<file path="config.mk">
export PLATFORM = ihp-sg13g2
export DESIGN_NAME = crc_arbiter
export DESIGN_NICKNAME = d
export VERILOG_FILES = /design/src/rtl/crc_arbiter.sv
export SDC_FILE = /design/constraint.sdc
export NUM_CORES = 1
export LEC_CHECK = 0
export ABC_AREA = 1
export BUFFER_PORTS_ARGS = -buffer_cell sg13g2_buf_2
export CAP_MARGIN = 25
export CORE_MARGIN = 18
export CORE_UTILIZATION = 50
export CTS_BUF_LIST = sg13g2_buf_8
export DETAILED_ROUTE_END_ITERATION = 16
export GPL_TIMING_DRIVEN = 0
export PLACE_DENSITY = 0.76
export SLEW_MARGIN = 20
export SYNTH_ARGS = -nofsm -noshare
export SYNTH_HDL_FRONTEND = slang
export SYNTH_SLANG_ARGS = --single-unit
export TNS_END_PERCENT = 20
</file>
<file path="constraint.sdc">
create_clock -name clk_in -period 2.8 [get_ports clk_in]
set_input_delay 0.14 -clock clk_in [delete_from_list [all_inputs] [get_ports clk_in]]
set_output_delay 0.14 -clock clk_in [all_outputs]
set_load 0.02 [all_outputs]
</file>
<file path="src/rtl/crc_arbiter.sv">
// Two-requester round-robin front end for a bit-serial CRC engine.
// Grants one 32-bit word, streams it MSB first, then returns the remainder or a timeout error.
module crc_arbiter #(
    parameter int TIMEOUT = 8
) (
    input  logic        clk_in,
    input  logic        rst_n_in,
    input  logic        req0_in,
    input  logic        req1_in,
    input  logic [31:0] data0_in,
    input  logic [31:0] data1_in,
    output logic        ack0_out,
    output logic        ack1_out,
    output logic [15:0] crc_out,
    output logic        valid_out,
    output logic        id_out,
    output logic        err_out,
    output logic        busy_out,
    output logic        eng_start_out,
    output logic        eng_data_out,
    input  logic        eng_done_in,
    input  logic [15:0] eng_r_in
);

    typedef enum logic [2:0] {
        IDLE  = 3'd0,
        START = 3'd1,
        SHIFT = 3'd2,
        WAIT  = 3'd3,
        RESP  = 3'd4
    } state_t;

    localparam int WAIT_W = (TIMEOUT > 1) ? $clog2(TIMEOUT) : 1;
    localparam logic [WAIT_W-1:0] WAIT_LAST = WAIT_W'(TIMEOUT - 1);

    state_t             state_reg, state_next;
    logic [31:0]        shift_reg, shift_next;
    logic [4:0]         bit_cnt_reg, bit_cnt_next;
    logic [WAIT_W-1:0]  wait_cnt_reg, wait_cnt_next;
    logic               last_grant_reg, last_grant_next;
    logic               grant_id_reg, grant_id_next;
    logic               grant_sel;

    logic [1:0]         ack_reg, ack_next;
    logic [15:0]        crc_reg, crc_next;
    logic               valid_reg, valid_next;
    logic               id_reg, id_next;
    logic               err_reg, err_next;
    logic               busy_reg, busy_next;
    logic               eng_start_reg, eng_start_next;
    logic               eng_data_reg, eng_data_next;

    always_ff @(posedge clk_in or negedge rst_n_in) begin
        if (!rst_n_in) begin
            state_reg      <= IDLE;
            shift_reg      <= '0;
            bit_cnt_reg    <= '0;
            wait_cnt_reg   <= '0;
            last_grant_reg <= 1'b1;
            grant_id_reg   <= 1'b0;
            ack_reg        <= '0;
            crc_reg        <= '0;
            valid_reg      <= 1'b0;
            id_reg         <= 1'b0;
            err_reg        <= 1'b0;
            busy_reg       <= 1'b0;
            eng_start_reg  <= 1'b0;
            eng_data_reg   <= 1'b0;
        end else begin
            state_reg      <= state_next;
            shift_reg      <= shift_next;
            bit_cnt_reg    <= bit_cnt_next;
            wait_cnt_reg   <= wait_cnt_next;
            last_grant_reg <= last_grant_next;
            grant_id_reg   <= grant_id_next;
            ack_reg        <= ack_next;
            crc_reg        <= crc_next;
            valid_reg      <= valid_next;
            id_reg         <= id_next;
            err_reg        <= err_next;
            busy_reg       <= busy_next;
            eng_start_reg  <= eng_start_next;
            eng_data_reg   <= eng_data_next;
        end
    end

    // On a tie the requester not served last wins; a lone request always wins.
    always_comb begin
        grant_sel = 1'b0;
        if (req0_in && req1_in) begin
            grant_sel = ~last_grant_reg;
        end else begin
            grant_sel = req1_in;
        end
    end

    // Output registers are loaded with the value belonging to the state being entered,
    // so every output lines up with the state it describes.
    always_comb begin
        state_next      = state_reg;
        shift_next      = shift_reg;
        bit_cnt_next    = bit_cnt_reg;
        wait_cnt_next   = wait_cnt_reg;
        last_grant_next = last_grant_reg;
        grant_id_next   = grant_id_reg;
        ack_next        = 2'b00;
        crc_next        = crc_reg;
        valid_next      = 1'b0;
        id_next         = id_reg;
        err_next        = err_reg;
        eng_start_next  = 1'b0;
        eng_data_next   = 1'b0;

        case (state_reg)
            IDLE: begin
                if (req0_in || req1_in) begin
                    state_next      = START;
                    shift_next      = grant_sel ? data1_in : data0_in;
                    grant_id_next   = grant_sel;
                    last_grant_next = grant_sel;
                    ack_next        = grant_sel ? 2'b10 : 2'b01;
                    eng_start_next  = 1'b1;
                end
            end
            START: begin
                state_next    = SHIFT;
                eng_data_next = shift_reg[31];
                shift_next    = {shift_reg[30:0], 1'b0};
            end
            SHIFT: begin
                if (bit_cnt_reg == 5'd31) begin
                    state_next    = WAIT;
                    bit_cnt_next  = 5'd0;
                    wait_cnt_next = '0;
                end else begin
                    eng_data_next = shift_reg[31];
                    shift_next    = {shift_reg[30:0], 1'b0};
                    bit_cnt_next  = bit_cnt_reg + 5'd1;
                end
            end
            WAIT: begin
                // Done is only trusted here: the engine keeps it high from the previous job.
                if (eng_done_in) begin
                    state_next    = RESP;
                    crc_next      = eng_r_in;
                    err_next      = 1'b0;
                    valid_next    = 1'b1;
                    id_next       = grant_id_reg;
                    wait_cnt_next = '0;
                end else if (wait_cnt_reg == WAIT_LAST) begin
                    state_next    = RESP;
                    crc_next      = 16'h0000;
                    err_next      = 1'b1;
                    valid_next    = 1'b1;
                    id_next       = grant_id_reg;
                    wait_cnt_next = '0;
                end else begin
                    wait_cnt_next = wait_cnt_reg + WAIT_W'(1);
                end
            end
            RESP: begin
                state_next = IDLE;
            end
            default: begin
                state_next = IDLE;
            end
        endcase

        busy_next = (state_next != IDLE);
    end

    assign ack0_out      = ack_reg[0];
    assign ack1_out      = ack_reg[1];
    assign crc_out       = crc_reg;
    assign valid_out     = valid_reg;
    assign id_out        = id_reg;
    assign err_out       = err_reg;
    assign busy_out      = busy_reg;
    assign eng_start_out = eng_start_reg;
    assign eng_data_out  = eng_data_reg;

endmodule

</file>
==> results of run 1 <==
==> routing by layer <==
| layer | global-route usage, % | vias up | part of all wire, % |
|---|---|---|---|
| Metal2 | 21.43 | 1530 | 54 |
| Metal1 | - | 1940 | - |
| Metal3 | 13.03 | 68 | 43 |
| Metal5 | 0 | - | 0 |
| Metal4 | 0 | 0 | 2.9 |
==> where the power goes <==
group,total [mW],internal (mW),switching [mW]
sequential,2.14,1.97,0.171
combinational,1.68,0.710,0.973
clock,0.728,0.454,0.274
==> per-stage QoR <==
stage,utilization [%],std cells,power [mW],setup WS (ps),hold WS (ps)
finish,63.08,670,4.554,1353,90.03
global route,63.08,670,4.838,1252,75.27
CTS,63.08,670,4.584,1364,73.18
detailed placement,59.72,641,3.840,1391,282.1
global placement,57.84,605,3.704,1575,271.6
floorplan,-,499,3.309,1745,237.0
==> kinds of logic after synthesis <==
| logic type | Yosys count |
|---|---|
| and+or+nand+nor | 307 |
| buffers and inverters | 91 |
| DFF | 68 |
| AOI/OAI and AO/OA | 30 |
| xor gates and xnor gates | 3 |
==> placed cells by master, fill, tap and decap left out, types with 3 or more instances in the layout <==
cell type        count
sg13g2_inv_2         4
sg13g2_nand2b_1     32
sg13g2_a21oi_1       6
sg13g2_buf_2       113
sg13g2_nand2_2      63
sg13g2_nand3_1      86
sg13g2_o21ai_1      21
sg13g2_buf_8        19
sg13g2_dfrbpq_1     68
sg13g2_inv_1        71
sg13g2_nor2_1        6
sg13g2_buf_16        3
sg13g2_nand2_1     113
sg13g2_buf_1        51
==> how the worst max path moves through the flow <==
| stage | from | endpoint | slack [ps] | cells past startpoint |
|---|---|---|---|---|
| 2_1_floorplan | state_reg[2] | shift_reg[0] | 1740 | 9 |
| 3_3_place_gp | rst_n_in | shift_reg[9] | 1580 | 1 |
| 6_report | state_reg[1] | shift_reg[12] | 1350 | 11 |
| 4_1_cts | state_reg[1] | shift_reg[12] | 1360 | 11 |
| 3_5_place_dp | state_reg[1] | shift_reg[0] | 1390 | 11 |
| 5_1_grt | state_reg[1] | shift_reg[12] | 1250 | 11 |
==> area by class of cell <==
cell class | instances | area [µm²] | area share [%]
buffer | 27 | 355.6 | 4.058
clock buffer | 17 | 401.0 | 4.576
clock inverter | 12 | 65.32 | 0.7453
inverter | 64 | 361.1 | 4.120
multi-input combinational | 340 | 3026 | 34.53
sequential | 68 | 3331 | 38.01
timing repair buffer | 142 | 1223 | 13.95
==> worst reg2reg max path: stages (launching register included) <==
cell	delay [ps]
sg13g2_dfrbpq_1	220
sg13g2_inv_4	50
sg13g2_nor3_2	170
sg13g2_inv_2	60
sg13g2_nor2_2	110
sg13g2_nand2_2	120
sg13g2_nand2b_2	60
sg13g2_buf_8	90
sg13g2_buf_16	80
sg13g2_buf_1	220
sg13g2_nand2_2	110
sg13g2_nand2_2	50
==> results.md, run 1 <==
Drt:
- The Metal3 layer wire length in the routed design is between 6000 and 7000 µm.
- In the routed layout, each cell is associated on average with a via count of ~5.3.
- The Metal2 wire length is 7778 µm.
- Across all layers, the routed design uses between 3000 and 4000 vias.
- The first-pass iteration count of the detailed router is 4.
- Once detail routing completed, the nets flagged for antenna violations numbered 0.
- After detailed routing, the total wire length is roughly 14000 µm.
- The iteration-0 DRC count of the detailed router is 189.
- The wire length on Metal4 is 417 µm.
- The number of design rule violations left after detail routing is 0.
- Dividing the detail-routed wire length by the instance count gives between 20 and 25 µm.

GRT:
- In the global route stage, overall resource usage came out at under 10%.
- The maximum number of pins on one net before global-route repair is 17.
- The via count of the first global-routing pass is 3693.
- The global route total overflow is 0.
- The number of antenna violations at the first check in global routing is 0.
- The first global-routing pass estimated ~23000 µm of wire.

Clock network:
- The clock transition at the register clock pins on the worst setup and hold paths after CTS is ~30 ps.
- The sink count of the clock tree is 68.
- In this run, post-CTS hold repair placed 0 buffers.
- The clock passes through at most 2 buffers.
- The clock tree synthesis step divided the H-tree into 4 levels.
- The clock tree from TritonCTS is done.
- The clock reaches the later pin of the worst-skew pair after roughly 220 ps.
- The number of buffers created by CTS is 17.
- The number of cells upsized or downsized after cts is 0.
- The total setup buffers inserted after CTS is 0.
- CTS placed an instance of sg13g2_buf_8 at the clock tree root.

Setup path:
- The kind of launch point of the worst setup path is a flop.
- The critical-path maximum fanout is 8.
- Together, buffers and inverters on the worst path number 5.
- On the critical path the largest part of the delay comes from simple AND/OR/NAND/NOR gates.
- Data arrives at the worst endpoint at roughly 1600 ps.
- The setup check on the worst reg-to-reg path leaves a slack of approximately 1400 ps.
- In this run the critical register-to-register path is launched from state_reg[1].
- The library cell contributing the largest single delay on the critical path is sg13g2_dfrbpq_1.
- In this run the critical register-to-register path is captured at shift_reg[12].
- By instance count, the cell type seen most on the critical path is sg13g2_nand2_2.
- By startpoint and endpoint, the worst setup path is classified as flop to flop.
- The worst setup path is captured at a flop.
- Walking the worst path, the cells encountered are inv_4 -> nor3_2 -> inv_2 -> nor2_2 -> nand2_2 -> nand2b_2 -> buf_8 -> buf_16 -> buf_1 -> nand2_2 -> nand2_2.
- The number of cells traversed by the worst register-to-register path is 11.
- Data on the critical path is required at its endpoint by roughly 2900 ps.
- The largest stage delay on the critical path is 220 ps.

Place:
- The routability-driven placement congestion ratio is roughly 0.55.
- The cell area after placement is 8297 µm².
- Buffers placed on the I/O ports in this run total 106.
- The sum of net half-perimeters after detailed placement is about 12000 µm.

Hold path:
- For hold timing, the worst endpoint is crc_out[9].
- The worst hold path begins at eng_r_in[9].
- The worst hold path was traced through 3 stages.
- The tightest min-delay check is of the primary input to flop type.

Power and ir drop:
- Dividing total power by cell area gives a power density of 519.7 nW/µm².
- IR analysis of the VDD net gives a maximum drop of around 8300 µV.
- The leakage power is about 370 nW.

Logic synthesis:
- The post-synthesis cell type with the largest combined area is sg13g2_dfrbpq_1.
- In this run the biggest area consumer among cell types represents 47.09% of the synthesized area.
- The sequential element share of the synthesized area is a little under half.
- Ranked by total cell area, the synthesized netlist is headed by sg13g2_dfrbpq_1 47%, sg13g2_nand2_1 12%, sg13g2_nand3_1 11%.
- The simple-gate area share of the yosys netlist is 38.14%.
- Of the total synthesized cell area, the portion taken by XOR and XNOR cells is less than 1%.
- The number of distinct library cells after synthesis is 25.
- After synthesis, the mean cell area works out to approximately 14 µm².
- The cell count after synthesis came out at around 500.
- The net count after synthesis is approximately 600.
- The synthesized netlist devotes 4.027% of its cell area to compound gates.
- For this run, the number of Yosys warnings is 1.
- The synthesis-stage register bit count is between 60 and 70.
- The library cell with the highest instance count after synthesis is sg13g2_nand2_1.
- The commonest cells after synthesis are 113 x sg13g2_nand2_1, 86 x sg13g2_nand3_1, 68 x sg13g2_dfrbpq_1.
- The share of cell area taken by muxes after synthesis is 0%.
- For this run, the leading register cell type out of synthesis is sg13g2_dfrbpq_1.
- The dominant combinational cell family by area after synthesis is simple AND/OR/NAND/NOR gates.
- The cell area after synthesis is just over 7000 µm².

Die:
- The total die area is about 24000 µm².
- The die is between 150 and 200 µm tall.
- The placeable core region is approximately 14000 µm².
- The number of ports placed on the die boundary is 109.
- In this run the horizontal extent of the chip is ~150 µm.
- The number of tap cells added at floorplan is 0.
- The starting density of the core is between 50% and 60%.
- The number of standard-cell rows in the floorplan is 31.

Final layout:
- With fillers left out, the area of the finished cells amounts to 8764 µm².
- The layout has about 770 filler cells.
- The area growth from synthesis to layout is 23.88%.
- In the final layout, the share of cells above drive strength 1 is approximately 31%.
- 0 antenna diodes ended up in the layout.
- The number of flip-flops under the largest register name is 32.
- The number of nets at the end of the flow is between 700 and 800.

STA:
- The total negative setup slack is 0 ps.
- The setup skew after layout is 2.662 ps.
- The maximum clock frequency is 691.2 MHz.
- The share of the clock period used by the worst path after layout is about half.
- The number of hold-slack violations in the final timing report is 0.
- At the pin with the least slew margin, the transition time is ~260 ps.
- The number of max-fanout violations in the final report came to 1.
- The final count of pins violating max slew is 0.
- Setup violations remaining at the end of the flow were counted as 0.
- The post-route minimum period is between 1000 and 1500 ps.
- Setup repair after global routing left no endpoint under its margin.
- Headroom to the max-slew limit came out at between 80% and 90%.

Status:
- The run finished, with violations left.
- The checks that failed: fanout limit.

Job:
- The tool flagged a number of max-cap violations equal to 0.
Power figures use the tool's default switching activity.
==> inputs of run 2 (changes only) <==
Settings changed: ABC_AREA 1 to 0, CORE_UTILIZATION 50 to 49, PLACE_DENSITY 0.76 to 0.8.
Clock period 2.8 ns to 1.2 ns, I/O delays scaled along.
==> run 2 against run 1 <==
Effect of this change: the run still ends with fanout limit unresolved; clock skew is 3.0 ps higher; count of clock-buffer cells in the layout stayed put; worst hold slack worse by 82 ps; synthesized cell count is 25% lower; global-route usage is 0.39 points higher; design area is 2.1% lower; utilization is 5.7 points higher; die area is 6.0% lower; critical endpoint is now shift_reg[9]; highest routed layer unchanged.
==> results.md, run 2 <==
Setup path:
- By startpoint and endpoint, the worst setup path is classified as flop to flop.
- STA classifies the critical path endpoint as a flop.
- The data arrival time of the critical path is 1260 ps.
- The end of the worst register-to-register path is shift_reg[9].
- STA puts the critical path data required time at 1290 ps.
- The worst reg-to-reg setup slack is around 28 ps.
- The start of the worst register-to-register path is state_reg[0].
- The critical-path maximum fanout is 8.
- The kind of launch point of the worst setup path is a flop.
- Counting cells, the worst reg-to-reg path comes to 9.

Final layout:
- 0 antenna diodes ended up in the layout.
- From synthesis to final layout, the design area changed by 34.27%.
- The finished cells cover between 8000 and 9000 µm².
- The register with the most flip-flops in the layout has 32 of them.
- In the final design database the tool counted roughly 640 nets.
- The area occupied by multi-input gates is between 2000 and 3000 µm².
- The top cell types in the final layout, fill and taps aside, are 119 x sg13g2_buf_2, 82 x sg13g2_o21ai_1, 66 x sg13g2_dfrbpq_1, 35 x sg13g2_inv_1, 34 x sg13g2_nand2b_1.
- The filler cell count in the final layout is around 580.
- Cells fill around 70% of the core in the end.
- The library cell used most frequently in the layout, excluding fill and tap cells, is sg13g2_buf_2.
- The register cell area after layout is approximately 3300 µm².
- Of the cells placed in the final design, the portion with a size suffix greater than 1 is a little under a third.

STA:
- Setup violations remaining at the end of the flow were counted as 0.
- Setup repair after global routing could not meet its margin everywhere.
- Adding up every negative setup slack in the final design gives 0 ps.
- The final count of pins violating max slew is 0.
- For the finished layout, the period the worst path requires is about 1200 ps.
- The number of hold-slack violations in the final timing report is 0.
- The number of max-fanout violations in the final report was 1.
- For this run, the top clock speed supported by timing is approximately 850 MHz.
- The worst path uses 97.65% of the clock period.
- At the pin with the least slew margin, the transition time is around 290 ps.
- The setup skew after layout is roughly 5.7 ps.
- The relative max-transition margin is roughly nine tenths.

Logic synthesis:
- The number of distinct library cells after synthesis is 27.
- Ranked by total cell area, the synthesized netlist is headed by sg13g2_dfrbpq_1 52%, sg13g2_o21ai_1 12%, sg13g2_a221oi_1 7.3%.
- Ranked by instance count, the synthesized netlist is headed by 82 x sg13g2_o21ai_1, 68 x sg13g2_dfrbpq_1, 36 x sg13g2_nand2b_1.
- Sequential cells were found to cover 52.13% of the synthesized design area.
- The most used flip-flop cell after synthesis is sg13g2_dfrbpq_1.
- The post-synthesis cell count is around 370.
- The net count after synthesis is between 400 and 500.
- The dominant combinational cell family by area after synthesis is compound AO/OA/AOI/OAI gates.
- The simple-gate area share of the yosys netlist is 16.52%.
- The portion of synthesized area spent on multiplexers is 0.8518%.
- The synthesized design spends more area on one cell type than any other, namely sg13g2_dfrbpq_1.
- Summing the areas of all compound-gate instances in the mapped netlist gives 20.81% of the synthesized area.
- The synthesis-stage register bit count is a little under 70.
- The xor/xnor cell area share of the yosys netlist is between 1 and 1.5%.
- The library cell with the highest instance count after synthesis is sg13g2_o21ai_1.
- The top-area cell type share of the netlist area is 52.13%.
- Dividing the synthesized area by the synthesized cell count gives between 15 and 20 µm².
- For this run, the number of Yosys warnings is 1.
- The mapped netlist covers ~6400 µm².

Die:
- The die is 150.2 µm tall.
- The starting density of the core is roughly half.
- The floorplan has 29 rows.
- For this floorplan the total number of well-tap instances is 0.
- The total die area is about 23000 µm².
- The number of ports placed on the die boundary is roughly 110.
- Measured along the x axis, the die boundary spans 150.2 µm.
- The placeable core region is about 12000 µm².

GRT:
- The first global-routing pass estimated 22060 µm of wire.
- The maximum number of pins on one net before global-route repair is 17.
- The global route total overflow is 0.
- The number of antenna violations at the first check in global routing is 0.
- The via count of the first global-routing pass is about 3500.
- The global router's overall resource usage is 8.762%.

Power and ir drop:
- The power per cell area is between 1000 and 1500 nW/µm².
- The analysis attributes to cell leakage a power of about 320 nW.
- The internal cell power is 7.794 mW.
- The worst voltage drop across the vdd grid is 15280 µV.
- Net switching is between 20% and 30% of the power.
- Sequential cells account for a little under half of the total power.
- The clock group share of total power is 15.8%.
- Total power for the finished layout comes to between 10 and 15 mW.
- The analysis attributes to net switching a power of 2.977 mW.
- Per report_power, the combinational group accounts for between 30 and 40% of the total.

Drt:
- The detailed-route wire length is ~14000 µm.
- The detail route stage leaves a number of antenna-violating nets equal to 0.
- The total vias in the final route is 3332.
- The iteration-0 DRC count of the detailed router is approximately 260.
- The first-pass iteration count of the detailed router is 4.
- The wire length per cell is around 26 µm.
- After detailed routing, the number of vias per cell comes to just under 6.
- For this run, design rule violations remaining after detail routing come to 0.

Status:
- The checks that failed: fanout limit.
- The flow ran to the end, but the final reports show violations.

Clock network:
- At the later pin of the worst-skew pair, clock insertion delay measures 220 ps.
- The clock transition at the register clock pins on the worst setup and hold paths after CTS is about 30 ps.
- TritonCTS built the clock tree.
- The deepest clock path buffer count is 2.
- Clock tree synthesis selected as its root buffer the cell sg13g2_buf_8.
- In this run, CTS created clock tree buffers numbering 17.
- CTS saw around 70 sinks.
- The total number of H-tree levels is 4.

Hold path:
- The worst hold path terminates at crc_out[13].
- The hold path startpoint is eng_r_in[13].
- The worst hold path was traced through 3 stages.
- The worst hold path belongs to the class primary input to flop.

Place:
- The HPWL after detailed placement is between 10000 and 15000 µm.
- The number of port buffers is about 110.
- The cell area after placement is ~7600 µm².
- The routability-driven placement congestion ratio is roughly 0.54.

Job:
- The tool flagged a number of max-cap violations equal to 0.
run 2: per-stage QoR:
stage | std cells | worst slack, ps | hold slack (ps)
final | 561 | 28.22 | 7.802
after detailed placement | 519 | -444.2 | 236.0
after global placement | 480 | 69.59 | 235.5
after floorplan | 373 | 206.0 | 157.0
after global routing | 561 | -61.19 | 1.115
after CTS | 552 | 15.58 | 4.585
run 2: routing by layer:
layer | wire, µm | vias to the layer above | global-route usage, %
Metal3 | 5486 | 96 | 12.09
Metal5 | 0 | - | 0
Metal1 | - | 1725 | -
Metal2 | 8371 | 1511 | 23.97
Metal4 | 601 | 0 | 0.4108
run 2: worst max-delay path, cell delays in order (launching register included):
cell and delay [ps]:
sg13g2_dfrbpq_2 200, sg13g2_buf_8 90, sg13g2_a21o_1 110, sg13g2_a221oi_1 100
sg13g2_buf_4 150, sg13g2_buf_16 80, sg13g2_buf_16 70, sg13g2_buf_16 70
sg13g2_o21ai_1 70, sg13g2_o21ai_1 100
run 2: layout make-up:
class                           instances  share of cell area [%]
Inverter                               23                   1.459
Multi-Input combinational cell        252                   29.46
Sequential cell                        68                   38.87
Buffer                                 29                   5.117
Clock buffer                           17                   4.673
Clock inverter                         12                  0.7613
Timing Repair Buffer                  160                   19.67
run 2: cells by family (layout without fill, tap and decap cells):
logic type	count (synthesis)	after routing
and+or+nand+nor	120	120
AOI/OAI and AO/OA	124	124
DFF	68	68
muxes	3	3
buffers and inverters	53	241
xor gates and xnor gates	5	5
run 2: worst max-delay path by stage:
stage / from / end / depth (start not counted)
final: state_reg[0] / shift_reg[9] / 9
after global routing: state_reg[0] / shift_reg[9] / 9
after CTS: last_grant_reg / shift_reg[1] / 7
after detailed placement: state_reg[0] / shift_reg[9] / 10
after global placement: rst_n_in / wait_cnt_reg[1] / 1
after floorplan: state_reg[2] / shift_reg[0] / 5
run 2: what timing repair did:
action                                  in CTS  in global routing
hold buffers                                 1                  5
setup buffers                                4                  4
endpoints found under the setup margin      50                 37
resized for setup                           36                 21
pin swaps                                    7                 15
hold endpoints to repair                     1                  5
run 2: power groups by stage:
stage / Clock [mW] / Sequential [mW] / Combinational (mW)
2_1_floorplan: 0 / 5.09 / 2.21
3_3_place_gp: 0 / 4.98 / 3.15
3_5_place_dp: 0 / 5.00 / 3.42
4_1_cts: 1.71 / 4.99 / 3.75
5_1_grt: 1.82 / 5.09 / 4.45
6_report: 1.70 / 4.99 / 4.08
==> inputs of run 3 (changes only) <==
Settings changed: CORE_UTILIZATION 49 to 50, PLACE_DENSITY 0.8 to 0.78.
Clock period 1.2 ns to 1.4 ns, I/O delays scaled along.
==> run 3 against run 2 <==
Effect of this change: the flow still finishes with violations (fanout limit); global-route usage fell by 0.19 points; clock power fell by 14%; die area down 1.5%; combinational power down 25%; sequential share of layout area is 1.6 points higher; setup slack better by 54 ps; design area down 4.1%; critical path depth stayed put; via count decreased by 2.8%; first-iteration DRC count decreased by 25%; worst hold slack gained 9.2 ps; final cell count down 1.4%; highest routed layer unchanged.
==> results.md, run 3 (synthesis gave the netlist of run 2 again) <==
Setup path:
- In this run the register-to-register setup slack is just over 80 ps.
- The critical-path maximum fanout is 8.
- The largest single stage delay on the critical path is between 150 and 200 ps.
- The data arrival time of the critical path is 1410 ps.
- The kind of launch point of the worst setup path is a flop.
- In this run the critical register-to-register path is launched from state_reg[0].
- The critical path capture point type is a flop.
- Measured in cells, the most critical reg-to-reg path has a length of 9.
- By startpoint and endpoint, the worst setup path is classified as flop to flop.
- The critical path goes through buf_8 -> buf_2 -> nand2b_1 -> a21o_1 -> buf_2 -> buf_4 -> buf_1 -> o21ai_1 -> o21ai_1.
- In this run the critical register-to-register path is captured at shift_reg[3].
- For the worst setup path, the data required time is around 1500 ps.
- On the critical path, the stage with the largest delay is an instance of sg13g2_dfrbpq_1.

Clock network:
- The later pin in the worst-skew pair is clocked with a latency of 230 ps.
- Clock tree synthesis found a total of slightly below 70 sinks.
- The clock transition at the register clock pins on the worst setup and hold paths after CTS is around 30 ps.
- The total number of H-tree levels is 4.
- The clock tree root driver cell is sg13g2_buf_8.
- TritonCTS built the clock tree.
- TritonCTS created 17 clock buffers.
- The clock passes through at most 2 buffers.

Drt:
- The wire length on Metal4 is roughly 510 µm.
- After detailed routing, the wire length on Metal2 is 7989 µm.
- The routed design uses roughly 5200 µm of Metal3 wire.
- The wire length per cell is approximately 25 µm.
- The via density per instance is 5.855.
- The total vias in the final route is approximately 3200.
- The number of design rule violations left after detail routing is 0.
- The detailed-route wire length is between 10000 and 15000 µm.
- The first detailed-routing pass took 4 iterations.
- The detail route stage leaves a number of antenna-violating nets equal to 0.
- The iteration-0 DRC count of the detailed router is about 200.

Place:
- Summing all placed instances gives a cell area of between 7000 and 8000 µm².
- The sum of net half-perimeters after detailed placement is around 11000 µm.
- The count of buffers added on input and output ports is about 110.
- Routability-driven placement finished with a final weighted congestion of 0.5281.

Final layout:
- The area growth from synthesis to layout is 28.82%.
- The number of nets at the end of the flow is about 630.
- The share of cells above drive strength 1 is around 30%.
- The most common library cell in the layout ignoring fill and taps is sg13g2_buf_2.
- The post-route cell area is around 8000 µm².
- The number of antenna cells inserted is 0.
- In the layout the commonest cells are 125 x sg13g2_buf_2, 82 x sg13g2_o21ai_1, 68 x sg13g2_dfrbpq_1, 36 x sg13g2_nand2b_1, 35 x sg13g2_inv_1.
- The number of flip-flops under the largest register name is 32.

Power and ir drop:
- The power per cell area is ~1100 nW/µm².
- The worst-case IR drop observed on VDD is ~13000 µV.
- Summed over all cells, the static leakage comes to 319.9 nW.

Die:
- The total area inside the core boundary comes to 12370 µm².
- In this run the vertical extent of the chip is about 150 µm.
- After floorplanning, the core was divided into 29 placement rows.
- between 100 and 150 I/O pins were placed.
- The die extent in x is roughly 150 µm.
- The number of tap cells added at floorplan is 0.
- The die covers 22220 µm².
- The starting density of the core is 51.68%.

STA:
- Setup repair after global routing left no endpoint under its margin.
- The routed design could run at a clock period as short as roughly 1300 ps.
- Setup violations remaining at the end of the flow were counted as 0.
- At the pin with the least slew margin, the transition time is 284.3 ps.
- Measured against its own limit, the worst slew margin works out to between 80% and 90%.
- The setup skew after layout is about 6.0 ps.
- The share of the clock period used by the worst path after layout is between 90 and 100%.
- The final count of pins violating max slew is 0.
- Timing would allow up to 759.0 MHz.
- The number of max-fanout violations in the final report is 1.
- Setup total negative slack on the finished layout was measured at 0 ps.
- The number of hold-slack violations in the final timing report came to 0.

GRT:
- The via count of the first global-routing pass is 3331.
- The global router's overall resource usage is approximately 8.6%.
- The maximum number of pins on one net before global-route repair is 17.
- The number of antenna violations at the first check in global routing is 0.
- Global routing finished with a remaining overflow of 0.
- The first global-routing pass estimated between 20000 and 25000 µm of wire.

Hold path:
- The hold path startpoint is eng_r_in[4].
- The path class of the tightest hold or removal check is primary input to flop.
- The terminating pin of the worst hold path is crc_out[4].
- Along the worst hold path, the cell count comes to 3.

Status:
- The run finished, with violations left.
- The checks that failed: fanout limit.

Job:
- The total of max-cap violations is 0.
[run 3: repair_timing]
item	CTS	global route
cloned	0	0
setup buffers	1	0
gates resized for setup	6	11
endpoints found under the hold margin	0	4
endpoints found under the setup margin	40	32
hold buffers	0	4
[run 3: worst max-delay path by stage]
stage / slack (ps) / startpoint / cells past startpoint / endpoint
2_1_floorplan: 410 / state_reg[2] / 5 / shift_reg[0]
3_3_place_gp: 270 / rst_n_in / 1 / err_out
3_5_place_dp: -240 / state_reg[0] / 9 / shift_reg[0]
4_1_cts: 3 / state_reg[2] / 9 / crc_out[14]
5_1_grt: 2 / state_reg[0] / 10 / crc_out[13]
6_report: 80 / state_reg[0] / 9 / shift_reg[3]
[run 3: metal layers]
layer	part of all wire, %	global-route usage, %	up-vias
Metal1	-	-	1704
Metal2	58	23.66	1436
Metal3	38	11.99	98
Metal4	3.7	0	0
Metal5	0	0	-
[run 3: worst max-delay path, delay by kind of cell (launching register included)]
kind            cells  cell delay, ps
buf+inv             5             580
simple gates        1             110
flops               1             190
compound gates      3             320
[run 3: area by class of cell]
cell class / instances / area, µm²
repair buffers: 151 / 1375
multi-input cells: 252 / 2513
flip-flops and latches: 68 / 3331
clock buffers: 17 / 401.0
clock inverters: 12 / 65.32
plain buffers: 30 / 420.9
fillers: 615 / 4133
inverters: 23 / 125.2
[run 3: per-stage QoR]
stage                     worst slack (ps)  utilization [%]  instances  hold WS (ps)  power [mW]
after global placement               265.4            59.53        480         245.7       6.974
after detailed placement            -239.0            61.82        519         248.4       7.204
after floorplan                      406.0                -        373         167.0       6.258
after CTS                            2.912            65.77        549         8.047       8.715
final                                82.56            66.57        553         17.01       8.772
after global routing                 2.084            66.57        553         1.734       9.265
[run 3: power breakdown]
group          internal (mW)  total [mW]  switching [mW]
Combinational           1.47        3.05            1.58
Clock                  0.907        1.46           0.557
Sequential              3.94        4.26           0.318
